<file path="config.mk">
export PLATFORM = ihp-sg13g2
export DESIGN_NAME = dds_sweep_ctrl
export DESIGN_NICKNAME = d
export VERILOG_FILES = /design/src/rtl/dds_sweep_ctrl.sv
export SDC_FILE = /design/constraint.sdc
export NUM_CORES = 1
export LEC_CHECK = 0
export BUFFER_PORTS_ARGS = -buffer_cell sg13g2_buf_2
export CAP_MARGIN = 15
export CORE_AREA = 20 20 310 313
export CTS_CLUSTER_DIAMETER = 80
export DETAILED_ROUTE_END_ITERATION = 6
export DIE_AREA = 0 0 330 333
export PLACE_DENSITY_LB_ADDON = 0.05
export SLEW_MARGIN = 20
export SYNTH_ARGS = -nofsm -noshare
export SYNTH_HDL_FRONTEND = slang
export SYNTH_SLANG_ARGS = --single-unit
</file>
<file path="constraint.sdc">
create_clock -name clk -period 4.17 [get_ports clk]
set_input_delay 0.417 -clock clk [delete_from_list [all_inputs] [get_ports clk]]
set_output_delay 0.417 -clock clk [all_outputs]
set_load 0.1 [all_outputs]
</file>
<file path="src/rtl/dds_sweep_ctrl.sv">
// ---------------------------------------------------------------------------
// dds_sweep_ctrl
//
// Frequency-sweep sequencer for a DDS core. On a start pulse it latches a
// sweep configuration and then walks the frequency word from f_start towards
// f_stop in f_step increments. Each frequency is held for `dwell` cycles.
// The last word is always exactly f_stop: an overshooting step is clamped,
// never wrapped. In single mode the sweep ends with a one-cycle done pulse.
// In repeat mode it restarts from f_start until stopped.
//
// Ports
//   clk        in   single clock, rising edge
//   rst        in   synchronous, active-high reset
//   start      in   one-cycle pulse, begins a sweep (accepted only when idle)
//   stop       in   one-cycle pulse, aborts a sweep; wins over start
//   mode       in   0 = single sweep, 1 = repeat
//   f_start    in   first frequency word
//   f_stop     in   final frequency word (upper bound)
//   f_step     in   increment per step
//   dwell      in   cycles each frequency is held (0 behaves as 1)
//   phase_in   in   phase offset, latched on start
//   Freword    out  registered frequency word to the DDS core
//   Phaword    out  registered phase word to the DDS core
//   busy       out  high while a sweep is active
//   step_tick  out  one-cycle pulse after every sweep-driven Freword update
//   done       out  one-cycle pulse at the end of a single sweep
// ---------------------------------------------------------------------------
module dds_sweep_ctrl #(
    parameter int FrequencyBitWidth = 32,
    parameter int PhaseBitWidth     = 10,
    parameter int DwellBitWidth     = 16
) (
    input  logic                         clk,
    input  logic                         rst,
    input  logic                         start,
    input  logic                         stop,
    input  logic                         mode,
    input  logic [FrequencyBitWidth-1:0] f_start,
    input  logic [FrequencyBitWidth-1:0] f_stop,
    input  logic [FrequencyBitWidth-1:0] f_step,
    input  logic [DwellBitWidth-1:0]     dwell,
    input  logic [PhaseBitWidth-1:0]     phase_in,
    output logic [FrequencyBitWidth-1:0] Freword,
    output logic [PhaseBitWidth-1:0]     Phaword,
    output logic                         busy,
    output logic                         step_tick,
    output logic                         done
);

    typedef enum logic [1:0] {
        ST_IDLE  = 2'd0,
        ST_DWELL = 2'd1,
        ST_DONE  = 2'd2
    } state_t;

    localparam logic [FrequencyBitWidth-1:0] FREQ_ZERO  = {FrequencyBitWidth{1'b0}};
    localparam logic [PhaseBitWidth-1:0]     PHASE_ZERO = {PhaseBitWidth{1'b0}};
    localparam logic [DwellBitWidth-1:0]     DWELL_ZERO = {DwellBitWidth{1'b0}};
    localparam logic [DwellBitWidth-1:0]     DWELL_ONE  = {{(DwellBitWidth-1){1'b0}}, 1'b1};

    // Registered state, outputs and latched configuration
    state_t                         r_state;
    logic [FrequencyBitWidth-1:0]   r_freword;
    logic [PhaseBitWidth-1:0]       r_phaword;
    logic                           r_busy;
    logic                           r_step_tick;
    logic                           r_done;
    logic [DwellBitWidth-1:0]       r_dwell_cnt;
    logic                           r_final;
    logic [FrequencyBitWidth-1:0]   r_f_start;
    logic [FrequencyBitWidth-1:0]   r_f_stop;
    logic [FrequencyBitWidth-1:0]   r_f_step;
    logic [DwellBitWidth-1:0]       r_dwell_m1;
    logic                           r_mode;

    // Next-state values produced by the combinational process
    state_t                         w_state_nxt;
    logic [FrequencyBitWidth-1:0]   w_freword_nxt;
    logic [PhaseBitWidth-1:0]       w_phaword_nxt;
    logic                           w_busy_nxt;
    logic                           w_step_tick_nxt;
    logic                           w_done_nxt;
    logic [DwellBitWidth-1:0]       w_dwell_cnt_nxt;
    logic                           w_final_nxt;
    logic [FrequencyBitWidth-1:0]   w_f_start_nxt;
    logic [FrequencyBitWidth-1:0]   w_f_stop_nxt;
    logic [FrequencyBitWidth-1:0]   w_f_step_nxt;
    logic [DwellBitWidth-1:0]       w_dwell_m1_nxt;
    logic                           w_mode_nxt;

    // Helpers
    logic [FrequencyBitWidth:0]     w_sum;
    logic [DwellBitWidth-1:0]       w_dwell_in_m1;

    // One extra bit so a carry-out counts as "at or beyond f_stop" instead of wrapping
    assign w_sum = {1'b0, r_freword} + {1'b0, r_f_step};

    // Reload value for the dwell counter; a zero dwell behaves like one cycle
    assign w_dwell_in_m1 = (dwell == DWELL_ZERO) ? DWELL_ZERO : (dwell - DWELL_ONE);

    // Next-state and next-output logic for the sweep FSM
    always_comb begin
        w_state_nxt     = r_state;
        w_freword_nxt   = r_freword;
        w_phaword_nxt   = r_phaword;
        w_busy_nxt      = r_busy;
        w_step_tick_nxt = 1'b0;
        w_done_nxt      = 1'b0;
        w_dwell_cnt_nxt = r_dwell_cnt;
        w_final_nxt     = r_final;
        w_f_start_nxt   = r_f_start;
        w_f_stop_nxt    = r_f_stop;
        w_f_step_nxt    = r_f_step;
        w_dwell_m1_nxt  = r_dwell_m1;
        w_mode_nxt      = r_mode;

        case (r_state)
            ST_IDLE: begin
                if (start && !stop) begin
                    w_f_start_nxt   = f_start;
                    w_f_stop_nxt    = f_stop;
                    w_f_step_nxt    = f_step;
                    w_dwell_m1_nxt  = w_dwell_in_m1;
                    w_mode_nxt      = mode;
                    w_freword_nxt   = f_start;
                    w_phaword_nxt   = phase_in;
                    w_busy_nxt      = 1'b1;
                    w_step_tick_nxt = 1'b1;
                    w_dwell_cnt_nxt = w_dwell_in_m1;
                    // A start at or past the bound is already the last word
                    w_final_nxt     = (f_start >= f_stop);
                    w_state_nxt     = ST_DWELL;
                end else begin
                    w_state_nxt     = ST_IDLE;
                end
            end

            ST_DWELL: begin
                if (stop) begin
                    // Abort: words freeze where they are, no done pulse
                    w_busy_nxt  = 1'b0;
                    w_state_nxt = ST_IDLE;
                end else if (r_dwell_cnt != DWELL_ZERO) begin
                    w_dwell_cnt_nxt = r_dwell_cnt - DWELL_ONE;
                end else if (r_f_step == FREQ_ZERO) begin
                    // Zero step parks on f_start until stop or reset
                    w_dwell_cnt_nxt = DWELL_ZERO;
                end else begin
                    w_dwell_cnt_nxt = r_dwell_m1;
                    if (!r_final) begin
                        if (w_sum < {1'b0, r_f_stop}) begin
                            w_freword_nxt = w_sum[FrequencyBitWidth-1:0];
                        end else begin
                            w_freword_nxt = r_f_stop;
                            w_final_nxt   = 1'b1;
                        end
                        w_step_tick_nxt = 1'b1;
                    end else if (r_mode) begin
                        w_freword_nxt   = r_f_start;
                        w_final_nxt     = (r_f_start >= r_f_stop);
                        w_step_tick_nxt = 1'b1;
                    end else begin
                        w_busy_nxt  = 1'b0;
                        w_done_nxt  = 1'b1;
                        w_state_nxt = ST_DONE;
                    end
                end
            end

            ST_DONE: begin
                w_state_nxt = ST_IDLE;
            end

            default: begin
                w_busy_nxt  = 1'b0;
                w_state_nxt = ST_IDLE;
            end
        endcase
    end

    // State, output and configuration registers with synchronous reset
    always_ff @(posedge clk) begin
        if (rst) begin
            r_state     <= ST_IDLE;
            r_freword   <= FREQ_ZERO;
            r_phaword   <= PHASE_ZERO;
            r_busy      <= 1'b0;
            r_step_tick <= 1'b0;
            r_done      <= 1'b0;
            r_dwell_cnt <= DWELL_ZERO;
            r_final     <= 1'b0;
            r_f_start   <= FREQ_ZERO;
            r_f_stop    <= FREQ_ZERO;
            r_f_step    <= FREQ_ZERO;
            r_dwell_m1  <= DWELL_ZERO;
            r_mode      <= 1'b0;
        end else begin
            r_state     <= w_state_nxt;
            r_freword   <= w_freword_nxt;
            r_phaword   <= w_phaword_nxt;
            r_busy      <= w_busy_nxt;
            r_step_tick <= w_step_tick_nxt;
            r_done      <= w_done_nxt;
            r_dwell_cnt <= w_dwell_cnt_nxt;
            r_final     <= w_final_nxt;
            r_f_start   <= w_f_start_nxt;
            r_f_stop    <= w_f_stop_nxt;
            r_f_step    <= w_f_step_nxt;
            r_dwell_m1  <= w_dwell_m1_nxt;
            r_mode      <= w_mode_nxt;
        end
    end

    assign Freword   = r_freword;
    assign Phaword   = r_phaword;
    assign busy      = r_busy;
    assign step_tick = r_step_tick;
    assign done      = r_done;

endmodule

</file>
==> results.txt, run 1 <==
----------------------------------------------------
[Global route]
  Number of antenna violations at the first check in global routing ... 0
  First-pass GRT wire length ... ~110000 µm
  Combined global-route utilization of all metal layers ... under 10%
  Largest net degree at the start of global routing ... 17
  Number of global-route vias before repair ... 14900
  Remaining global-route overflow ... 0

[Drt]
  Number of detailed-route iterations in the first pass ... 4
  Routed WL per cell ... roughly 32 µm
  Metal3 wire len ... roughly 36000 µm
  Uppermost layer routed ... Metal5
  Post-detailed-route count of antenna-violating nets ... 0
  Metal2 wire length ... approximately 37000 µm
  DR vias/cell ... a little over 6
  Routed length on Metal4 ... approximately 1400 µm
  Total wirelength of the detailed-routed design ... about 75000 µm
  Initial DRC count ... between 600 and 700
  Overall via count from detail_route ... about 14000
  DRC violations left ... 0

[Worst setup path]
  Req. time, crit path ... between 4 and 5 ns
  Slowest stage delay, CP ... ~0.33 ns
  Classification of the worst setup path ... reg -> reg
  Crit path buffers/inverters ... 4
  Slowest CP cell ... sg13g2_nor4_2
  Top fanout value on the critical path ... 8
  Sequence of cells on the critical path ... a22oi_1, nor4_2, or2_1, a21o_1, buf_1, a21oi_1, a21oi_1, nor4_2, xnor2_1, nand4_1, a221oi_1, nand3_1, o21ai_1, a221oi_1, buf_2, buf_1, nor2_2, a21o_2, buf_1, a21oi_1, a221oi_1
  Category of the worst setup path launch point ... flop
  CP delay by family, top ... compound AO/OA/AOI/OAI gates
  Data arrival, critical path ... ~4.0 ns
  CP Capture Type ... flop

[Clock network]
  Number of hold buffers added after cts ... 0
  Clock buffer count from CTS ... about 50
  CTS Buffer Depth ... 3
  Clock tree root buffer cell ... sg13g2_buf_16
  Reg clk slew, reported paths ... ~0.020 ns
  Source-to-sink clock delay at the later pin of the worst-skew pair ... about 0.34 ns
  TritonCTS clock tree ... done
  H-tree depth ... 5
  Sinks on the clock net ... around 180

[Timing]
  RSZ-0062 raised after global routing ... yes
  Number of max-fanout violations in the final report ... 1
  Total negative slack ... 0 ns
  Upper clock frequency limit ... 263 MHz
  Post-route worst hold slack ... ~0.25 ns
  Clock skew after layout ... roughly 0.048 ns
  Fin. max-slew vios ... 0
  Final Hold Fails ... 0
  Setup-failing EPs final ... 0
  Slew HR ... between 60% and 70%
  Worst-Margin Slew ... about 0.75 ns
  Min Clock Period, post-route ... 3.80 ns
  Crit share post-route ... between 90% and 100%

[Yosys]
  Post-synthesis cell count ... 2013
  Cell types occupying the most area after synthesis ... sg13g2_dfrbpq_1, sg13g2_nand2_1, sg13g2_a21oi_1
  Synthesis warning total ... 1
  Cell accounting for the most synthesized area ... sg13g2_dfrbpq_1
  Fraction of the yosys area taken by sequential cells ... approximately a third
  FF+latch count, synth ... about 180
  Fraction of synthesized cell area taken by the top area cell type ... around a third
  Synthesized area divided by synthesized cell count ... between 10 and 15 µm²
  Netlist cell types ... 38
  Post-synthesis cell area ... 25800 µm²

[Placed design]
  GPL Wtd Cong ... 0.510
  Number of port buffers ... 171
  HPWL after detailed placement ... 60700 µm

[Pwr]
  Static Leakage ... roughly 3400 nW
  Pwr per Cell Area ... between 150 and 200 nW/µm²
  Worst IR Drop VDD ... around 0.011 V

[Flow run]
  Max-cap violation count ... 0

[Floorplanning]
  Floorplan row count ... between 70 and 80
  Die height ... between 300 and 400 µm
  Die area ... around 110000 µm²
  Placeable core area ... between 80000 and 90000 µm²
  Overall die width ... between 300 and 400 µm
  I/O Pins ... ~170
  Initial cell density of the core ... roughly 31%
  Well-Tap Cells ... 0

[Status]
  Run status ... complete, but fails checks
  Violations in the final reports ... max-fanout violations

[Finish]
  Final-layout fill cell count ... 5639
  Area added between synthesis and finish ... 15.3%
  Ratio of cells with drive above 1 in the final layout ... about a tenth
  Number of nets in the finished design ... 2455
  Antenna diode instance count ... 0

[Worst hold path]
  Path class of the lowest-slack min-delay path ... in -> reg

----------------------------------------------------
-- cell usage in the layout (no fill, tap or decap), types with 27 or more instances in the layout --
cell type        synthesis  layout
sg13g2_a21o_1           27      27
sg13g2_a21oi_1         243     242
sg13g2_a221oi_1         78      78
sg13g2_and2_1           40      40
sg13g2_buf_1           155     153
sg13g2_buf_16            0      49
sg13g2_buf_2            34     176
sg13g2_dfrbpq_1        177     177
sg13g2_inv_1            72      87
sg13g2_nand2_1         332     332
sg13g2_nand2b_1         72      72
sg13g2_nand3_1          68      68
sg13g2_nor2_1          141     141
sg13g2_nor2b_1          53      53
sg13g2_nor3_1           77      77
sg13g2_nor4_1           38      38
sg13g2_o21ai_1         131     131
sg13g2_or2_1            34      34
sg13g2_tiehi             1     177
sg13g2_xnor2_1          48      48
sg13g2_xor2_1           33      33
-- synth_stat cells, drive strengths merged --
master,number
nor3,82
or3,8
or2,34
nand4,16
mux2,11
xor2,33
xnor2,48
a21oi,247
nand3b,6
dfrbpq,177
nor2b,54
tiehi,1
nor2,145
a22oi,26
nand3,68
inv,72
a21o,29
or4,7
and2,40
nor4,40
o21ai,131
buf,242
a221oi,78
nand2b,72
nand2,333
and3,8
and4,5
-- worst register-to-register path: stages (launching register included) --
cell and delay [ns]:
sg13g2_dfrbpq_1 0.24, sg13g2_a22oi_1 0.23, sg13g2_nor4_2 0.10, sg13g2_or2_1 0.18, sg13g2_a21o_1 0.20, sg13g2_buf_1 0.16, sg13g2_a21oi_1 0.22, sg13g2_a21oi_1 0.09
sg13g2_nor4_2 0.33, sg13g2_xnor2_1 0.16, sg13g2_nand4_1 0.19, sg13g2_a221oi_1 0.19, sg13g2_nand3_1 0.11, sg13g2_o21ai_1 0.21, sg13g2_a221oi_1 0.12, sg13g2_buf_2 0.12
sg13g2_buf_1 0.10, sg13g2_nor2_2 0.09, sg13g2_a21o_2 0.22, sg13g2_buf_1 0.17, sg13g2_a21oi_1 0.10, sg13g2_a221oi_1 0.15
-- timing repair --
action | 4_1_cts | 5_1_grt
setup buffers | 0 | 5
endpoints found under the hold margin | 0 | 0
resized for setup | 0 | 2
endpoints found under the setup margin | 0 | 18
-- state kept, by name (all words and copies together), names as in the netlist --
| name | count |
|---|---|
| r_final | 1 |
| done | 1 |
| r_f_start | 32 |
| busy | 1 |
| r_dwell_cnt | 16 |
| step_tick | 1 |
| r_state | 2 |
| Freword | 32 |
| r_f_step | 32 |
| r_f_stop | 32 |
| r_dwell_m1 | 16 |
| Phaword | 10 |
| r_mode | 1 |
-- logic make-up after synthesis --
family	share of synthesized area, %
muxes	0.772
and+or+nand+nor	30.1
DFF	33.6
xor gates and xnor gates	4.55
buffers and inverters	10.7
other	0.0281
AOI/OAI and AO/OA	20.3
-- layout make-up --
type | count | area (µm²) | share of cell area, %
Tie cell | 177 | 1280 | 4.31
Sequential cell | 177 | 8670 | 29.1
Inverter | 72 | 392 | 1.32
Clock buffer | 49 | 2220 | 7.46
Clock inverter | 15 | 81.6 | 0.274
Timing Repair Buffer | 330 | 2720 | 9.14
Multi-Input combinational cell | 1521 | 14400 | 48.4
-- worst paths after layout --
path	start	to	slack, ns	cells after the start
setup / recovery	Freword[0]	Freword[9]	0.37	21
hold / removal	f_step[15]	r_f_step[15]	0.25	3
setup reg to reg	Freword[0]	Freword[9]	0.37	21
hold reg to reg	Phaword[4]	Phaword[4]	0.30	2
-- power by group --
part           total (mW)  switching [mW]  internal, mW
clock network        2.43           0.710          1.71
logic               0.924           0.599         0.325
registers            2.50          0.0826          2.41
total                5.85            1.39          4.45
-- per-layer routing --
layer	global-route usage, %	vias to the layer above
Metal1	-	7433
Metal5	0	-
Metal2	20.2	6683
Metal4	0.0612	2
Metal3	15.6	269
-- stage by stage --
| step | worst slack, ns | utilization (%) | power (mW) | std cells | cell area (µm²) |
|---|---|---|---|---|---|
| floorplan | 0.763 | - | 3.19 | 2189 | 27100 |
| CTS | 0.196 | 35.8 | 5.89 | 2336 | 29700 |
| global placement | 0.331 | 33.0 | 3.43 | 2272 | 27400 |
| detailed placement | 0.225 | 33.0 | 3.44 | 2272 | 27400 |
| finish | 0.372 | 35.8 | 5.85 | 2341 | 29800 |
| global route | -0.00780 | 35.8 | 6.09 | 2341 | 29800 |
Note: power is estimated with default switching activity, not from simulation.
==> run 2: changes to the inputs <==
Settings changed: CORE_AREA 20 20 310 313 to 18 18 308 311, DIE_AREA 0 0 330 333 to 0 0 326 329, MAX_ROUTING_LAYER set to Metal4, PLACE_DENSITY set to 0.43, PLACE_DENSITY_LB_ADDON 0.05 to unset.
==> run 2 against run 1 <==
The flow still finishes with violations (max-fanout violations); register-to-register slack barely moved; core utilization fell by 0.32 points; cell count rose by 0.38%; global-route usage rose by 3.8 points; non-clock buffer count rose by 9; clock skew rose by 0.021 ns; largest power group unchanged.
==> results.txt, run 2 (synthesis results as in run 1) <==
----------------------------------------------------
[Status]
  Run status ... complete, but fails checks
  Violations in the final reports ... max-fanout violations

[Clock network]
  Clock buffer count from CTS ... 49
  CTS Buffer Depth ... 3
  Clock tree root buffer cell ... sg13g2_buf_16
  Sinks on the clock net ... approximately 180
  Source-to-sink clock delay at the later pin of the worst-skew pair ... approximately 0.35 ns
  TritonCTS clock tree ... done
  Reg clk slew, reported paths ... 0.03 ns
  H-tree depth ... 5

[Timing]
  Slew HR ... ~80%
  RSZ-0062 raised after global routing ... no
  Worst-Margin Slew ... roughly 0.51 ns
  Setup-failing EPs final ... 0
  Crit share post-route ... 90.9%
  Fin. max-slew vios ... 0
  Upper clock frequency limit ... between 200 and 300 MHz
  Post-route worst hold slack ... around 0.24 ns
  Min Clock Period, post-route ... between 3 and 4 ns
  Final Hold Fails ... 0
  Number of max-fanout violations in the final report ... 1
  Clock skew after layout ... just under 0.07 ns
  Total negative slack ... 0 ns

[Drt]
  Number of detailed-route iterations in the first pass ... 5
  DRC violations left ... 0
  Total wirelength of the detailed-routed design ... between 70000 and 80000 µm
  Initial DRC count ... 809
  DR vias/cell ... ~6.2
  Post-detailed-route count of antenna-violating nets ... 0
  Routed WL per cell ... 31.9 µm
  Overall via count from detail_route ... between 10000 and 15000

[Finish]
  Most used cells in the layout excluding fill and tap cells ... sg13g2_nand2_1, sg13g2_a21oi_1, sg13g2_dfrbpq_1, sg13g2_tiehi, sg13g2_buf_2
  Total area of multi-input combinational cells ... about 14000 µm²
  Number of nets in the finished design ... around 2500
  Post-Layout Inst Area ... ~30000 µm²
  Antenna diode instance count ... 0
  Final-layout fill cell count ... ~5700
  Area added between synthesis and finish ... 15.7%
  Register Area ... 8670 µm²
  Most common library cell in the layout ignoring fill and taps ... sg13g2_nand2_1
  Filler-free cell count of the finished design ... 2350
  Final standard cell utilization of the core ... 35.5%
  Ratio of cells with drive above 1 in the final layout ... approximately a tenth

[Global route]
  Number of global-route vias before repair ... approximately 15000
  Largest net degree at the start of global routing ... 17
  First-pass GRT wire length ... approximately 110000 µm
  Combined global-route utilization of all metal layers ... between 10% and 20%
  Number of antenna violations at the first check in global routing ... 0
  Remaining global-route overflow ... 0

[Worst hold path]
  Min-delay src ... f_step[8]
  Destination of the worst hold path ... r_f_step[8]
  Number of cells traversed by the worst hold path ... 3
  Path class of the lowest-slack min-delay path ... in -> reg

[Worst setup path]
  Slowest stage delay, CP ... approximately 0.28 ns
  Worst setup slack for register-to-register paths ... between 0.3 and 0.4 ns
  Reg-to-Reg End ... Freword[10]
  Data arrival, critical path ... around 4 ns
  Category of the worst setup path launch point ... flop
  CP Capture Type ... flop
  Worst reg2reg startpoint ... Freword[17]
  Reg2reg path depth ... 23
  Crit path buffers/inverters ... 6
  Sequence of cells on the critical path ... xor2_1, and2_1, nand3_1, nor3_2, a221oi_1, buf_1, a21o_1, and3_1, a221oi_1, a21o_1, nand3_1, a21oi_1, o21ai_1, buf_2, a221oi_1, buf_2, buf_1, buf_1, buf_1, nor3_1, a221oi_1, a21oi_1, nor4_1
  Classification of the worst setup path ... reg -> reg
  Slowest CP cell ... sg13g2_a221oi_1
  CP delay by family, top ... compound AO/OA/AOI/OAI gates
  Req. time, crit path ... roughly 4.4 ns
  Top fanout value on the critical path ... 8

[Pwr]
  Net Sw Power ... 1.41 mW
  Sequential share of power ... 42.5%
  Relative contribution of the clock network to total power ... 41.5%
  Int Power ... ~4.5 mW
  Static Leakage ... around 3500 nW
  Worst IR Drop VDD ... 0.00968 V
  Pwr per Cell Area ... ~200 nW/µm²
  Part of the power in combinational logic ... roughly 16%
  Sw frac ... 24.0%

[Floorplanning]
  Placeable core area ... about 84000 µm²
  Floorplan row count ... 77
  Die area ... around 110000 µm²
  Die height ... between 300 and 400 µm
  Initial cell density of the core ... 30.7%
  I/O Pins ... approximately 170
  Overall die width ... 326 µm
  Well-Tap Cells ... 0

[Placed design]
  Standard cell area after detailed placement ... approximately 27000 µm²
  Number of port buffers ... about 170
  Total placed cells including tap cells ... around 2300
  HPWL after detailed placement ... 61100 µm
  GPL Wtd Cong ... 0.629

[Flow run]
  Max-cap violation count ... 0

----------------------------------------------------
==> run 2: changes by cell type in the layout (fill, tap and decap cells not counted) <==
cell,before,now
sg13g2_dlygate4sd3_1,0,4
sg13g2_a21oi_1,242,243
sg13g2_a21oi_2,5,4
sg13g2_buf_1,153,156
sg13g2_buf_4,1,2
sg13g2_buf_8,0,1
==> run 2: how the worst max path moves through the flow <==
stage                      start     endpoint  slack, ns  cells after the start
finish               Freword[17]  Freword[10]       0.38                     23
global route        r_f_step[17]   Freword[7]       0.04                     22
CTS                   Freword[1]  Freword[11]       0.19                     19
detailed placement    Freword[1]  Freword[11]       0.20                     19
global placement      Freword[0]  Freword[14]       0.33                     19
floorplan             Freword[3]  Freword[23]       0.76                     24
==> run 2: area by class of cell <==
cell class / count / share of cell area [%]
clock buffers: 49 / 7.43
clock inverters: 15 / 0.273
inverters: 72 / 1.31
multi-input cells: 1521 / 48.2
flip-flops and latches: 177 / 29.0
tie cells: 177 / 4.30
repair buffers: 339 / 9.52
==> run 2: power groups by stage <==
stage / clock network [mW] / registers, mW / logic [mW]
finish: 2.44 / 2.49 / 0.942
global route: 2.58 / 2.51 / 1.04
CTS: 2.46 / 2.50 / 0.937
detailed placement: 0 / 2.51 / 0.933
global placement: 0 / 2.51 / 0.932
floorplan: 0 / 2.54 / 0.651
==> run 2: through the flow <==
stage,worst slack [ns],total power [mW]
after floorplan,0.763,3.19
after global placement,0.333,3.44
after detailed placement,0.197,3.45
after CTS,0.192,5.90
after global routing,0.0360,6.13
final,0.378,5.87
==> run 2: per-layer routing <==
layer | track usage [%] | routed length (µm) | vias up
Metal5 | - | 0 | -
Metal4 | 0.285 | 2800 | 0
Metal3 | 14.3 | 32700 | 417
Metal2 | 22.9 | 39500 | 6709
Metal1 | - | - | 7457
==> run 2: repair_timing <==
action                                  CTS  global route
gates resized for setup                   0             0
setup buffers                             0             8
hold buffers                              0             4
endpoints found under the hold margin     0             4
endpoints found under the setup margin    0            21
==> run 2: worst min-delay path: stages <==
cell	delay, ns
sg13g2_buf_2	0.06
sg13g2_nand2_1	0.03
sg13g2_a21oi_1	0.05
==> run 3: changes to the inputs <==
--- a/config.mk
+++ b/config.mk
@@ -6,5 +6,5 @@
 export NUM_CORES = 1
 export LEC_CHECK = 0
-export BUFFER_PORTS_ARGS = -buffer_cell sg13g2_buf_2
+export BUFFER_PORTS_ARGS = -buffer_cell sg13g2_buf_1
 export CAP_MARGIN = 15
 export CORE_AREA = 18 18 308 311
@@ -13,5 +13,5 @@
 export DIE_AREA = 0 0 326 329
 export MAX_ROUTING_LAYER = Metal4
-export PLACE_DENSITY = 0.43
+export PLACE_DENSITY = 0.45
 export SLEW_MARGIN = 20
 export SYNTH_ARGS = -nofsm -noshare
==> constraint.sdc (replaced) <==
create_clock -name clk -period 4.17 [get_ports clk]
set_input_delay 0.417 -clock clk [delete_from_list [all_inputs] [get_ports clk]]
set_output_delay 0.417 -clock clk [all_outputs]
set_load 0.02 [all_outputs]
==> run 3 against run 2 <==
Clock skew fell by 0.059 ns; via count is 0.49% lower; first-iteration DRC count grew 7.8%; cell count down 0.34%; critical path type unchanged; non-clock buffer count is 8 lower; the run still ends with max-fanout violations unresolved.
==> results.txt, run 3 (synthesis results as in run 1) <==
----------------------------------------------------
[Status]
  Run status ... complete, but fails checks
  Violations in the final reports ... max-fanout violations

[Finish]
  Antenna diode instance count ... 0
  Final-layout fill cell count ... ~5700
  Most used cells in the layout excluding fill and tap cells ... sg13g2_nand2_1, sg13g2_buf_1, sg13g2_a21oi_1, sg13g2_dfrbpq_1, sg13g2_tiehi
  Ratio of cells with drive above 1 in the final layout ... about 3.3%
  Area added between synthesis and finish ... 14.1%
  Final standard cell utilization of the core ... a little over a third
  Filler-free cell count of the finished design ... around 2300
  Post-Layout Inst Area ... roughly 30000 µm²
  Number of nets in the finished design ... 2456
  Most common library cell in the layout ignoring fill and taps ... sg13g2_nand2_1

[Drt]
  Total wirelength of the detailed-routed design ... between 70000 and 80000 µm
  DR vias/cell ... 6.20
  Initial DRC count ... ~870
  Post-detailed-route count of antenna-violating nets ... 0
  Routed WL per cell ... ~31 µm
  DRC violations left ... 0
  Number of detailed-route iterations in the first pass ... 5
  Overall via count from detail_route ... around 15000

[Floorplanning]
  Die height ... roughly 330 µm
  Placeable core area ... around 84000 µm²
  Floorplan row count ... 77
  Well-Tap Cells ... 0
  Overall die width ... 326 µm
  Die area ... 107000 µm²
  Initial cell density of the core ... 30.7%
  I/O Pins ... approximately 170

[Worst setup path]
  CP Capture Type ... flop
  Worst reg2reg startpoint ... Freword[0]
  Top fanout value on the critical path ... 8
  Destination of the critical timing path ... Freword[27]
  Reg2reg path depth ... 19
  Data arrival, critical path ... 3.97 ns
  Category of the worst setup path launch point ... flop
  Reg-to-Reg End ... Freword[27]
  Req. time, crit path ... 4.34 ns
  Classification of the worst setup path ... reg -> reg
  Worst setup slack for register-to-register paths ... about 0.37 ns
  Crit path from ... Freword[0]

[Pwr]
  Worst IR Drop VDD ... about 0.0038 V
  Static Leakage ... 3520 nW
  Pwr per Cell Area ... around 200 nW/µm²

[Timing]
  Setup slack after layout ... roughly 0.37 ns
  Slew HR ... 75.0%
  Worst-Margin Slew ... about 0.63 ns
  Final Hold Fails ... 0
  Total negative slack ... 0 ns
  Number of max-fanout violations in the final report ... 1
  Min Clock Period, post-route ... between 3 and 4 ns
  Upper clock frequency limit ... approximately 260 MHz
  Clock skew after layout ... just over 0.01 ns
  RSZ-0062 raised after global routing ... no
  Setup-failing EPs final ... 0
  Fin. max-slew vios ... 0
  Crit share post-route ... 91.1%

[Global route]
  First-pass GRT wire length ... roughly 110000 µm
  Combined global-route utilization of all metal layers ... 12.4%
  Number of global-route vias before repair ... roughly 15000
  Largest net degree at the start of global routing ... 17
  Number of antenna violations at the first check in global routing ... 0
  Remaining global-route overflow ... 0

[Placed design]
  Pre-CTS WS ... around 0.29 ns
  Standard cell area after detailed placement ... approximately 27000 µm²
  Total placed cells including tap cells ... about 2300
  HPWL after detailed placement ... 59600 µm
  GPL Wtd Cong ... roughly 0.64
  Number of port buffers ... around 170

[Clock network]
  Reg clk slew, reported paths ... around 0.020 ns
  Sinks on the clock net ... between 150 and 200
  CTS Buffer Depth ... 3
  Source-to-sink clock delay at the later pin of the worst-skew pair ... ~0.32 ns
  Clock tree root buffer cell ... sg13g2_buf_16
  H-tree depth ... 5
  TritonCTS clock tree ... done
  Number of hold buffers added after cts ... 0
  Clock buffer count from CTS ... slightly below 50

[Worst hold path]
  Path class of the lowest-slack min-delay path ... in -> reg

[Flow run]
  Max-cap violation count ... 0

----------------------------------------------------
run 3: through the flow:
stage          hold WS (ns)  power (mW)
2_1_floorplan         0.278        3.11
3_3_place_gp          0.286        3.34
3_5_place_dp          0.289        3.34
4_1_cts               0.204        5.79
5_1_grt               0.189        5.99
6_report              0.269        5.76
run 3: what timing repair did:
item,4_1_cts,5_1_grt
setup endpoints to repair,0,23
setup buffers,0,2
gates resized for setup,0,1
run 3: where the power goes:
group | switching, mW | internal, mW
Sequential | 0.0817 | 2.41
Combinational | 0.527 | 0.308
Clock | 0.713 | 1.71
Total | 1.32 | 4.43
run 3: cell type report:
cell class | instances | area, µm² | area share (%)
Tie cell | 177 | 1280 | 4.36
Multi-Input combinational cell | 1521 | 14400 | 48.9
Sequential cell | 177 | 8670 | 29.4
Timing Repair Buffer | 331 | 2420 | 8.22
Inverter | 72 | 392 | 1.33
Clock buffer | 49 | 2220 | 7.54
Clock inverter | 15 | 81.6 | 0.277
run 3: metal layers:
| metal | routed length [µm] | vias up | track usage [%] | share of wire [%] |
|---|---|---|---|---|
| Metal1 | - | 7459 | - | - |
| Metal4 | 2450 | 0 | 0.181 | 3.3 |
| Metal2 | 38100 | 6709 | 22.1 | 52 |
| Metal5 | 0 | - | - | 0 |
| Metal3 | 32800 | 344 | 14.4 | 45 |
run 3: critical path, cell delays in order (launching register included):
cell             delay (ns)
sg13g2_dfrbpq_1        0.24
sg13g2_a22oi_1         0.22
sg13g2_nor4_2          0.10
sg13g2_or2_1           0.17
sg13g2_a21o_1          0.19
sg13g2_a221oi_1        0.33
sg13g2_xnor2_1         0.35
sg13g2_a21oi_2         0.12
sg13g2_a221oi_1        0.16
sg13g2_and4_1          0.21
sg13g2_and4_1          0.16
sg13g2_o21ai_1         0.07
sg13g2_buf_2           0.10
sg13g2_a221oi_1        0.21
sg13g2_or3_2           0.21
sg13g2_a21o_2          0.21
sg13g2_buf_1           0.21
sg13g2_buf_1           0.14
sg13g2_nand3_1         0.10
sg13g2_a221oi_1        0.15
run 3: worst min path at each step:
| stage | from | to | slack, ns | cells after the start |
|---|---|---|---|---|
| CTS | phase_in[2] | Phaword[2] | 0.20 | 3 |
| finish | f_step[29] | r_f_step[29] | 0.27 | 3 |
| floorplan | r_f_start[24] | r_f_start[24] | 0.28 | 2 |
| global placement | Phaword[5] | Phaword[5] | 0.29 | 2 |
| global route | f_step[29] | r_f_step[29] | 0.19 | 3 |
| detailed placement | Phaword[2] | Phaword[2] | 0.29 | 2 |
